## config.mk

```make
export PLATFORM = ihp-sg13g2
export DESIGN_NAME = npu_traffic_gen
export DESIGN_NICKNAME = d
export VERILOG_FILES = /design/src/rtl/npu_traffic_gen.sv
export SDC_FILE = /design/constraint.sdc
export NUM_CORES = 1
export LEC_CHECK = 0
export BUFFER_PORTS_ARGS = -buffer_cell sg13g2_buf_4
export CORE_UTILIZATION = 55
export CTS_CLUSTER_SIZE = 4
export DETAILED_ROUTE_END_ITERATION = 7
export GPL_TIMING_DRIVEN = 1
export PLACE_DENSITY_LB_ADDON = 0.15
export SLEW_MARGIN = 25
export SYNTH_ARGS = -nofsm -noshare
export SYNTH_HDL_FRONTEND = slang
export SYNTH_SLANG_ARGS = --single-unit
```

## constraint.sdc

```tcl
create_clock -name clk -period 3.5 [get_ports clk]
set_input_delay 0.525 -clock clk [delete_from_list [all_inputs] [get_ports clk]]
set_output_delay 0.525 -clock clk [all_outputs]
set_load 0.02 [all_outputs]
```

## src/rtl/npu_traffic_gen.sv

```systemverilog
// npu_traffic_gen
//   Header traffic generator for exercising a packet-processing NPU stage.
//   A run starts on a 'start' pulse. The block sends NUM_PKTS headers whose
//   srcAddr carries the packet sequence number. After each accepted header it
//   can insert GAP idle cycles. It then checks every header that comes back:
//   the ttl must be one less than the ttl that was sent, srcAddr must arrive
//   in order, and no header may come back that was never sent. 'err' is
//   sticky for the whole run. 'done' is a level that stays high until the
//   next 'start'.
//
//   Optional feature: define TRAFFIC_GEN_PCOUNT_EN to add a performance-
//   counter query port (io_pcIn_* / io_pcOut_*) and a stall counter.
//
// Ports
//   clk, reset                 clock, synchronous active-high reset
//   start                      pulse: begin a run (from IDLE), or rearm (from DONE)
//   done, err                  run finished, sticky return-check error
//   io_out_*                   outgoing header stream (valid/ready)
//   io_in_*                    returned header stream (valid/ready)
//   sent_count, recv_count     accepted sends / returns in the current run
//   io_pcIn_*, io_pcOut_*      counter query/response (TRAFFIC_GEN_PCOUNT_EN only)

module npu_traffic_gen #(
  parameter int NUM_PKTS = 32'sd16,
  parameter int TTL_INIT = 32'sd3,
  parameter int L2_PROTO = 32'sd128,
  parameter int L3_TYPE  = 32'sd64,
  parameter int GAP      = 32'sd0
) (
  input  logic        clk,
  input  logic        reset,
  input  logic        start,
  output logic        done,
  output logic        err,
  output logic        io_out_valid,
  input  logic        io_out_ready,
  output logic [7:0]  io_out_bits_l2Protocol,
  output logic [7:0]  io_out_bits_eth_l3Type,
  output logic [7:0]  io_out_bits_ipv4_ttl,
  output logic [31:0] io_out_bits_ipv4_srcAddr,
  input  logic        io_in_valid,
  output logic        io_in_ready,
  input  logic [7:0]  io_in_bits_ipv4_ttl,
  input  logic [31:0] io_in_bits_ipv4_srcAddr,
`ifdef TRAFFIC_GEN_PCOUNT_EN
  input  logic        io_pcIn_valid,
  input  logic        io_pcIn_bits_request,
  input  logic [15:0] io_pcIn_bits_moduleId,
  input  logic [7:0]  io_pcIn_bits_portId,
  input  logic [3:0]  io_pcIn_bits_pcType,
  output logic        io_pcOut_valid,
  output logic        io_pcOut_bits_request,
  output logic [15:0] io_pcOut_bits_moduleId,
  output logic [7:0]  io_pcOut_bits_portId,
  output logic [15:0] io_pcOut_bits_pcValue,
  output logic [3:0]  io_pcOut_bits_pcType,
`endif
  output logic [15:0] sent_count,
  output logic [15:0] recv_count
);

  typedef enum logic [2:0] {
    ST_IDLE  = 3'd0,
    ST_SEND  = 3'd1,
    ST_GAP   = 3'd2,
    ST_DRAIN = 3'd3,
    ST_DONE  = 3'd4
  } state_t;

  localparam logic [15:0] NUM_PKTS_C = 16'(NUM_PKTS);
  localparam logic [15:0] LAST_IDX_C = 16'(NUM_PKTS - 32'sd1);
  localparam logic [7:0]  GAP_C      = 8'(GAP);
  localparam logic [7:0]  TTL_C      = 8'(TTL_INIT);
  // A TTL_INIT of 1 expects 0 back; the plain 8-bit subtract gives that directly.
  localparam logic [7:0]  TTL_EXP_C  = 8'(TTL_INIT - 32'sd1);
  localparam logic [7:0]  L2_C       = 8'(L2_PROTO);
  localparam logic [7:0]  L3_C       = 8'(L3_TYPE);

  // A returned header is wrong if its ttl was not decremented exactly once,
  // if it is out of order, or if nothing is outstanding (unsolicited).
  function automatic logic beat_mismatch(input logic [7:0]  ttl,
                                         input logic [31:0] src,
                                         input logic [15:0] recv,
                                         input logic [15:0] sent);
    beat_mismatch = (ttl != TTL_EXP_C) ||
                    (src != {16'h0000, recv}) ||
                    (recv == sent);
  endfunction

  state_t      state_r, state_nxt_s;
  logic [15:0] sent_cnt_r, sent_nxt_s;
  logic [15:0] recv_cnt_r, recv_nxt_s;
  logic [7:0]  gap_cnt_r, gap_nxt_s;
  logic        err_r, err_nxt_s;
  logic        cnt_clr_s;

  logic        out_valid_r;
  logic        in_ready_r;
  logic        done_r;
  logic [7:0]  l2_r, l3_r, ttl_r;
  logic [31:0] src_r;

  logic        out_accept_s;
  logic        in_beat_s;

  assign out_accept_s = out_valid_r && io_out_ready;
  assign in_beat_s    = io_in_valid && in_ready_r;

  // Next-state, counter and sticky-error logic.
  always_comb begin
    state_nxt_s = state_r;
    sent_nxt_s  = sent_cnt_r;
    recv_nxt_s  = recv_cnt_r;
    gap_nxt_s   = gap_cnt_r;
    err_nxt_s   = err_r;
    cnt_clr_s   = 1'b0;

    // Returns are checked in any state that has io_in_ready high. A send and a
    // return in the same cycle update their own counters independently.
    if (in_beat_s) begin
      recv_nxt_s = recv_cnt_r + 16'd1;
      if (beat_mismatch(io_in_bits_ipv4_ttl, io_in_bits_ipv4_srcAddr,
                        recv_cnt_r, sent_cnt_r)) begin
        err_nxt_s = 1'b1;
      end else begin
        err_nxt_s = err_r;
      end
    end else begin
      recv_nxt_s = recv_cnt_r;
    end

    case (state_r)
      ST_IDLE: begin
        if (start) begin
          state_nxt_s = ST_SEND;
          cnt_clr_s   = 1'b1;
        end else begin
          state_nxt_s = ST_IDLE;
        end
      end
      ST_SEND: begin
        if (out_accept_s) begin
          sent_nxt_s = sent_cnt_r + 16'd1;
          if (sent_cnt_r == LAST_IDX_C) begin
            state_nxt_s = ST_DRAIN;
          end else if (GAP_C != 8'd0) begin
            state_nxt_s = ST_GAP;
            // GAP idle cycles: counting down from GAP-1 to 0 covers exactly GAP cycles.
            gap_nxt_s   = GAP_C - 8'd1;
          end else begin
            state_nxt_s = ST_SEND;
          end
        end else begin
          state_nxt_s = ST_SEND;
        end
      end
      ST_GAP: begin
        if (gap_cnt_r == 8'd0) begin
          state_nxt_s = ST_SEND;
        end else begin
          gap_nxt_s   = gap_cnt_r - 8'd1;
          state_nxt_s = ST_GAP;
        end
      end
      ST_DRAIN: begin
        // Uses >= so a stray extra return cannot leave the run stuck in DRAIN.
        if (recv_cnt_r >= NUM_PKTS_C) begin
          state_nxt_s = ST_DONE;
        end else begin
          state_nxt_s = ST_DRAIN;
        end
      end
      ST_DONE: begin
        if (start) begin
          state_nxt_s = ST_IDLE;
          cnt_clr_s   = 1'b1;
        end else begin
          state_nxt_s = ST_DONE;
        end
      end
      default: begin
        state_nxt_s = ST_IDLE;
        cnt_clr_s   = 1'b1;
      end
    endcase

    if (cnt_clr_s) begin
      sent_nxt_s = 16'd0;
      recv_nxt_s = 16'd0;
      err_nxt_s  = 1'b0;
    end else begin
      sent_nxt_s = sent_nxt_s;
    end
  end

  // State, counters and registered outputs. The outputs are decoded from the
  // next state, so they line up with the state register without extra delay.
  always_ff @(posedge clk) begin
    if (reset) begin
      state_r     <= ST_IDLE;
      sent_cnt_r  <= 16'd0;
      recv_cnt_r  <= 16'd0;
      gap_cnt_r   <= 8'd0;
      err_r       <= 1'b0;
      out_valid_r <= 1'b0;
      in_ready_r  <= 1'b0;
      done_r      <= 1'b0;
      l2_r        <= 8'd0;
      l3_r        <= 8'd0;
      ttl_r       <= 8'd0;
      src_r       <= 32'd0;
    end else begin
      state_r     <= state_nxt_s;
      sent_cnt_r  <= sent_nxt_s;
      recv_cnt_r  <= recv_nxt_s;
      gap_cnt_r   <= gap_nxt_s;
      err_r       <= err_nxt_s;
      out_valid_r <= (state_nxt_s == ST_SEND);
      in_ready_r  <= (state_nxt_s == ST_SEND) || (state_nxt_s == ST_GAP) ||
                     (state_nxt_s == ST_DRAIN);
      done_r      <= (state_nxt_s == ST_DONE);
      // The header stays stable while stalled because sent_count only moves on accept.
      if (state_nxt_s == ST_SEND) begin
        l2_r  <= L2_C;
        l3_r  <= L3_C;
        ttl_r <= TTL_C;
        src_r <= {16'h0000, sent_nxt_s};
      end else begin
        l2_r  <= 8'd0;
        l3_r  <= 8'd0;
        ttl_r <= 8'd0;
        src_r <= 32'd0;
      end
    end
  end

  assign done                     = done_r;
  assign err                      = err_r;
  assign io_out_valid             = out_valid_r;
  assign io_in_ready              = in_ready_r;
  assign io_out_bits_l2Protocol   = l2_r;
  assign io_out_bits_eth_l3Type   = l3_r;
  assign io_out_bits_ipv4_ttl     = ttl_r;
  assign io_out_bits_ipv4_srcAddr = src_r;
  assign sent_count               = sent_cnt_r;
  assign recv_count               = recv_cnt_r;

`ifdef TRAFFIC_GEN_PCOUNT_EN
  logic [15:0] stall_cnt_r;
  logic        pc_valid_r, pc_req_r;
  logic [15:0] pc_mod_r, pc_val_r;
  logic [7:0]  pc_port_r;
  logic [3:0]  pc_type_r;
  logic        pc_hit_s;

  // Only requests addressed to module 0 are answered here; everything else passes through.
  assign pc_hit_s = io_pcIn_valid && io_pcIn_bits_request &&
                    (io_pcIn_bits_moduleId == 16'h0000);

  function automatic logic [15:0] pc_value_sel(input logic [3:0]  pc_type,
                                               input logic [15:0] sent,
                                               input logic [15:0] recv,
                                               input logic [15:0] stall);
    case (pc_type)
      4'd0:    pc_value_sel = sent;
      4'd1:    pc_value_sel = recv;
      4'd2:    pc_value_sel = stall;
      default: pc_value_sel = 16'h0000;
    endcase
  endfunction

  // Stall counter (offered but not accepted in SEND) and the query response register.
  always_ff @(posedge clk) begin
    if (reset) begin
      stall_cnt_r <= 16'd0;
      pc_valid_r  <= 1'b0;
      pc_req_r    <= 1'b0;
      pc_mod_r    <= 16'd0;
      pc_port_r   <= 8'd0;
      pc_type_r   <= 4'd0;
      pc_val_r    <= 16'd0;
    end else begin
      if (cnt_clr_s) begin
        stall_cnt_r <= 16'd0;
      end else if ((state_r == ST_SEND) && out_valid_r && !io_out_ready) begin
        stall_cnt_r <= stall_cnt_r + 16'd1;
      end else begin
        stall_cnt_r <= stall_cnt_r;
      end
      pc_valid_r <= io_pcIn_valid;
      pc_mod_r   <= io_pcIn_bits_moduleId;
      pc_port_r  <= io_pcIn_bits_portId;
      pc_type_r  <= io_pcIn_bits_pcType;
      if (pc_hit_s) begin
        pc_req_r <= 1'b0;
        pc_val_r <= pc_value_sel(io_pcIn_bits_pcType, sent_cnt_r, recv_cnt_r, stall_cnt_r);
      end else begin
        pc_req_r <= io_pcIn_bits_request;
        pc_val_r <= 16'd0;
      end
    end
  end

  assign io_pcOut_valid         = pc_valid_r;
  assign io_pcOut_bits_request  = pc_req_r;
  assign io_pcOut_bits_moduleId = pc_mod_r;
  assign io_pcOut_bits_portId   = pc_port_r;
  assign io_pcOut_bits_pcValue  = pc_val_r;
  assign io_pcOut_bits_pcType   = pc_type_r;
`endif

endmodule

```

==> results of run 1 <==
## flip-flops by register name, indices dropped and copies added, names as in the netlist
signal,flops
err,1
io_out_bits_ipv4_srcAddr,16
sent_count,16
io_out_bits_ipv4_ttl,1
state_r,3
gap_cnt_r,8
recv_count,16
io_in_ready,1
## cell usage after synthesis (all sizes together)
master,instances
buf,55
and4,7
a221oi,2
nor2b,2
and2,3
nor4,18
xnor2,10
nand2,18
tielo,1
nand3,18
and3,5
nand3b,2
nor3,7
or2,1
or3,4
a21oi,8
nand4,16
o21ai,6
nor2,60
or4,4
dfrbpq,62
tiehi,1
nand2b,3
inv,4
xor2,54
## cell families after synthesis
kind of cell,Yosys count,share of synthesized area
AOI/OAI and AO/OA,16,0.0251
xor gates and xnor gates,64,0.149
buffers and inverters,59,0.0781
DFF,62,0.488
other,2,0.00233
and+or+nand+nor,168,0.258
## how the worst max path moves through the flow
stage	startpoint	slack (ps)	end	cells past startpoint
after global routing	gap_cnt_r[0]	1470	io_out_bits_ipv4_srcAddr[6]	6
final	gap_cnt_r[3]	1610	io_out_bits_ipv4_srcAddr[14]	6
after CTS	gap_cnt_r[3]	1640	io_out_bits_ipv4_srcAddr[13]	6
after floorplan	io_in_valid	2020	recv_count[13]	7
after detailed placement	io_out_ready	1440	io_out_bits_ipv4_srcAddr[14]	7
after global placement	io_out_ready	1530	io_out_bits_ipv4_srcAddr[7]	7
## metrics by stage
stage	std cells	utilization	area (um^2)	hold slack (ps)	total power, mW
finish	541	0.775	8390	316	1.60
floorplan	467	-	6920	264	1.03
global route	541	0.775	8390	321	1.65
CTS	541	0.775	8390	315	1.60
global placement	522	0.737	7980	277	1.06
detailed placement	522	0.737	7980	307	1.06
## critical path, delay by kind of cell, from the launching register on
| family | cells | cell delay [ps] |
|---|---|---|
| buffers and inverters | 1 | 290 |
| AO/OA/AOI/OAI | 1 | 300 |
| flip-flops | 1 | 190 |
| AND/OR/NAND/NOR | 4 | 980 |
## power by group
part	internal (mW)	switching (mW)
clock	0.345	0.196
combinational	0.0370	0.0516
sequential	0.962	0.00357
total	1.34	0.251
## routing by layer
metal,GRT usage,up-vias,routed length (um)
Metal1,-,1511,-
Metal2,0.256,1275,7880
Metal3,0.128,66,5230
Metal4,0.00395,0,409
Metal5,0,-,0
## final cells by class
cell class	count	area [um^2]	area share
Clock buffer	17	392	0.0467
Timing Repair Buffer	110	1520	0.182
Multi-Input combinational cell	248	2690	0.321
Inverter	4	21.8	0.00260
Tie cell	98	711	0.0848
Sequential cell	62	3040	0.362
Clock inverter	2	10.9	0.00130
## cell usage in the layout (no fill, tap or decap), types with 4 or more instances in the layout
cell / count
dfrbpq_1: 62
nor4_1: 18
tiehi: 62
and4_1: 7
nor3_1: 5
o21ai_1: 6
buf_8: 16
nand2_1: 18
nand4_1: 16
inv_1: 6
xor2_1: 54
buf_1: 10
and3_1: 5
or3_1: 4
tielo: 36
nor2_1: 50
nand3_1: 18
xnor2_1: 10
buf_4: 101
nor2_2: 10
a21oi_1: 8
==> impl_results.md, run 1 <==
* Status: finished, violations left
* Failing checks: fanout limit
* Synth area leader: dfrbpq_1
* # DRC at 0
* Congestion Overflow GR at 0
* Antenna viol nets, final at 0
* Slew headroom at 0.803
* Post-route setup slack at 1610 ps
* Worst path max stage delay at 490 ps
* H-tree Lvls at 4
* Syn Area/Cell at 16.8 um^2
* Drt pass-1 iters at 4
* Total setup buffers inserted after CTS at 0
* Die Height at 141 um
* Via count of the routed design at 2,852
* Hold EP: gap_cnt_r[4]
* Final slew viol count at 0
* Largest buffer count on any clock path at 2
* Total track usage at 0.0931
* Post-Syn Instances at 371
* Leakage at 207 nW
* Max-fanout violation count at 1
* Synth cell types at 32
* Actual slew at the worst max-slew pin at 494 ps
* Num CTS Buffers at 17
* Slowest library cell on the worst path: nand4_1
* Worst-path clk slew at 30 ps
* Starting density of the core at 0.575
* Reg2Reg Depth at 6
* Fmax achieved at 528 MHz
* Worst clock skew at 7.24 ps
* Synth Register Bits at 62
* Die Wd at 141 um
* Pwr/cell area at 190 nW/um^2
* Cell count of the worst hold path at 2
* RSZ-0062 raised after global routing: false
* Root buffer cell: buf_4
* Vias in the first global route at 2,856
* Max Cap Viol at 0
* First-pass GRT wire length at 20,400 um
* Crit path capture type: register
* DR vias/cell at 5.27
* Routed WL at 13,500 um
* Number of setup violations in the final report at 0
* Pre-CTS WS at 1440 ps
* Initial antenna violation count at 0
* Reg2Reg Setup Slack at 1610 ps
* Fin crit share at 0.541
* Classification of the worst-slack hold path: reg -> reg
* Worst Path Max Fanout at 8
* GP Congestion at 0.531
* R2r startpoint: gap_cnt_r[3]
* VDD IR-drop max at 0.00294 V
* CP arrival at 2100 ps
* Dpl hpwl at 11,000 um
* Core Region at 10,800 um^2
* Hold Crit Start: gap_cnt_r[4]
* Setup TNS at 0 ps
* Largest net degree at the start of global routing at 17
* Share of the synthesized area in the top cell type at 0.488
* Hold Fails Final Rpt at 0
* Layout cell share with drive strength beyond 1 at 0.246
* Count of clock tree sinks at 62
* Synth area leaders: dfrbpq_1 (49%), xor2_1 (13%), nor2_1 (5.8%)
* WL per Instance at 25.0 um
* Worst-Skew Late Latency at 330 ps
* Worst Path Required at 3710 ps
* P&R area growth vs syn at 34.7%
* Cts hold-fix bufs at 0
* Crit path kind: reg -> reg
* Synthesis warning total at 1
* Synth Cell Area at 6230 um^2
* Ant. Diodes at 0
* IO Port Bufs at 100
* Iter 0 DRT Violations at 128
* Die ar. at 20,000 um^2
* Worst reg2reg endpoint: io_out_bits_ipv4_srcAddr[14]
* Crit-path cells: nor3_2 > nand3_1 > a221oi_1 > nand4_1 > buf_1 > nor2_2
* Sequential area share after synthesis at 0.488
* Row cnt at 27
* Tap Cells at 0
* Critical path launch point type: register
* CTS tree: built
* Fill cells at 487
* Tmin final at 1890 ps
* Boundary pin count at 137
* Post-CTS Resized at 0
* Final net count at 586
Power figures use the tool's default switching activity.
==> run 2: changes to the inputs <==
Settings changed: ABC_AREA set to 1, CORE_UTILIZATION 55 to 51.
Clock period 3.5 ns to 1.8 ns, I/O delays scaled along.
==> run 2 against run 1 <==
The flow still finishes with violations (fanout limit). Clock skew barely moved. Global-route usage barely moved. Maximum frequency rose by 15%. Setup slack got worse by 1500 ps. Routed wire length rose by 2.0%. First-iteration DRC count rose by 98%. Critical path type unchanged.
==> impl_results.md, run 2 <==
* Status: finished, violations left
* Failing checks: fanout limit
* Worst clock skew at 7.15 ps
* VDD IR-drop max at 0.00482 V
* Share of the synthesized area in the top cell type at 0.499
* Root buffer cell: buf_4
* Sequential area share after synthesis at 0.499
* Worst path max stage delay at 220 ps
* Synth area leader: dfrbpq_1
* Commonest cells after routing, fill and taps aside: buf_4 (101), tiehi (62), nor2_1 (61)
* Tap Cells at 0
* Slew headroom at 0.916
* Most common cell after layout, fill and taps aside: buf_4
* H-tree Lvls at 4
* Reg2Reg Setup Slack at 150 ps
* RSZ-0062 raised after global routing: false
* Congestion Overflow GR at 0
* Register Area at 3040 um^2
* Starting density of the core at 0.530
* Row cnt at 28
* Total chip power at 3.12 mW
* Synth area leaders: dfrbpq_1 (50%), nor2_1 (7.3%), buf_1 (5.4%)
* DR vias/cell at 5.00
* Syn Area/Cell at 14.6 um^2
* Worst Path Max Fanout at 4
* Critical path launch point type: register
* Iter 0 DRT Violations at 253
* Via count of the routed design at 3,055
* Synthesis warning total at 1
* Die ar. at 20,800 um^2
* Top-count cell post-synth: dfrbpq_1
* Max Cap Viol at 0
* Post-Syn Instances at 416
* Worst reg2reg endpoint: sent_count[13]
* Ant. Diodes at 0
* CP arrival at 1860 ps
* Reg2Reg Depth at 15
* Core Region at 11,500 um^2
* Worst-path clk slew at 30 ps
* Fmax achieved at 607 MHz
* Actual slew at the worst max-slew pin at 210 ps
* # DRC at 0
* Initial antenna violation count at 0
* Synth Cell Area at 6080 um^2
* Hold Fails Final Rpt at 0
* GP Congestion at 0.586
* First-pass GRT wire length at 21,500 um
* Total track usage at 0.0933
* WL per Instance at 22.6 um
* Num CTS Buffers at 17
* Count of clock tree sinks at 62
* Slowest library cell on the worst path: dfrbpq_1
* Max-fanout violation count at 1
* Final slew viol count at 0
* Crit path kind: reg -> reg
* Worst-Skew Late Latency at 330 ps
* Final Non-Filler Cells at 611
* Classification of the worst-slack hold path: in -> reg
* Cell count of the worst hold path at 4
* CTS tree: built
* Vias in the first global route at 3,048
* Setup crit start: state_r[0]
* Area of the multi-input gates at 2420 um^2
* Crit-path cells: inv_4 > nor3_2 > nand3_1 > nor2_2 > nand2_2 > nor2_2 > nand2_2 > nor2_2 > nand4_1 > buf_2 > nor2_2 > nand2_2 > nand2b_2 > nand3_1 > nor2_1
* Post-Place Cells at 587
* Drt pass-1 iters at 4
* Tmin final at 1650 ps
* Antenna viol nets, final at 0
* Fill cells at 532
* Synth Register Bits at 62
* Top_reg_cell synth: dfrbpq_1
* Leakage at 242 nW
* Fin crit share at 0.916
* IO Port Bufs at 100
* Pwr/cell area at 367 nW/um^2
* Cts hold-fix bufs at 0
* Post-route setup slack at 152 ps
* Number of setup violations in the final report at 0
* Worst Path Required at 2010 ps
* Routed WL at 13,800 um
* Pre-CTS WS at 0.959 ps
* Synth cell types at 28
* Crit path capture type: register
* Crit-path most repeated cell: nor2_2
* Layout cell share with drive strength beyond 1 at 0.229
* Setup TNS at 0 ps
* Boundary pin count at 137
* Die Height at 144 um
* R2r startpoint: state_r[0]
* Synth top cells by count: dfrbpq_1 (62), nor2_1 (61), inv_1 (50), buf_1 (45), nand2_1 (36)
* Largest buffer count on any clock path at 2
* Dpl hpwl at 11,400 um
* Final net count at 656
* P&R area growth vs syn at 39.8%
* Largest net degree at the start of global routing at 17
* Die Wd at 144 um
* Critical Path Sink: sent_count[13]
==> run 2: cell count changes after synthesis, moves of 7 or more <==
cell / before / now
a21oi_1: 8 / 15
and4_1: 7 / 0
inv_1: 4 / 50
nand2_1: 18 / 36
nor2_1: 50 / 61
nor3_1: 5 / 30
xor2_1: 54 / 18
==> run 2: layout make-up <==
class / count / area share
Clock inverter: 2 / 0.00128
Multi-Input combinational cell: 255 / 0.284
Tie cell: 98 / 0.0837
Inverter: 51 / 0.0333
Sequential cell: 62 / 0.358
Clock buffer: 17 / 0.0461
Timing Repair Buffer: 126 / 0.194
==> run 2: what timing repair did <==
action,in CTS,in global routing
gates resized for setup,0,3
endpoints found under the setup margin,0,11
setup buffers,0,5
==> run 2: cells by family (layout without fill, tap and decap cells) <==
family | count (synthesis) | in the layout | share of synthesized area
compound gates | 17 | 17 | 0.0260
buf+inv | 97 | 196 | 0.102
flops | 62 | 62 | 0.499
xor+xnor | 29 | 29 | 0.0692
other cells | 2 | 98 | 0.00239
simple gates | 209 | 209 | 0.301
==> run 2: worst max-delay path, delay by kind of cell, from the launching register on <==
kind	cells	cell delay (ps)
AND/OR/NAND/NOR	13	1130
buffers and inverters	2	160
flip-flops	1	220
==> run 2: worst min-delay path by stage <==
| stage | from | to |
|---|---|---|
| 2_1_floorplan | gap_cnt_r[7] | gap_cnt_r[7] |
| 3_3_place_gp | err | err |
| 3_5_place_dp | err | err |
| 4_1_cts | start | state_r[2] |
| 5_1_grt | reset | recv_count[10] |
| 6_report | start | state_r[2] |
==> run 2: metal layers <==
layer	track usage	routed length, um	up-vias
Metal1	-	-	1656
Metal3	0.139	5770	78
Metal5	0	5	-
Metal2	0.248	7640	1319
Metal4	0.000438	377	2
==> run 2: through the flow <==
step                      utilization  area [um^2]  hold slack (ps)
after CTS                       0.736         8450              199
after global placement          0.701         8050              278
final                           0.741         8500              205
after detailed placement        0.701         8050              286
after floorplan                     -         6780              274
after global routing            0.741         8500              196
==> run 2: power breakdown <==
part / internal [mW] / switching (mW) / total, mW
Sequential: 1.87 / 0.00627 / 1.88
Clock: 0.672 / 0.376 / 1.05
Combinational: 0.0789 / 0.114 / 0.193
Total: 2.62 / 0.496 / 3.12
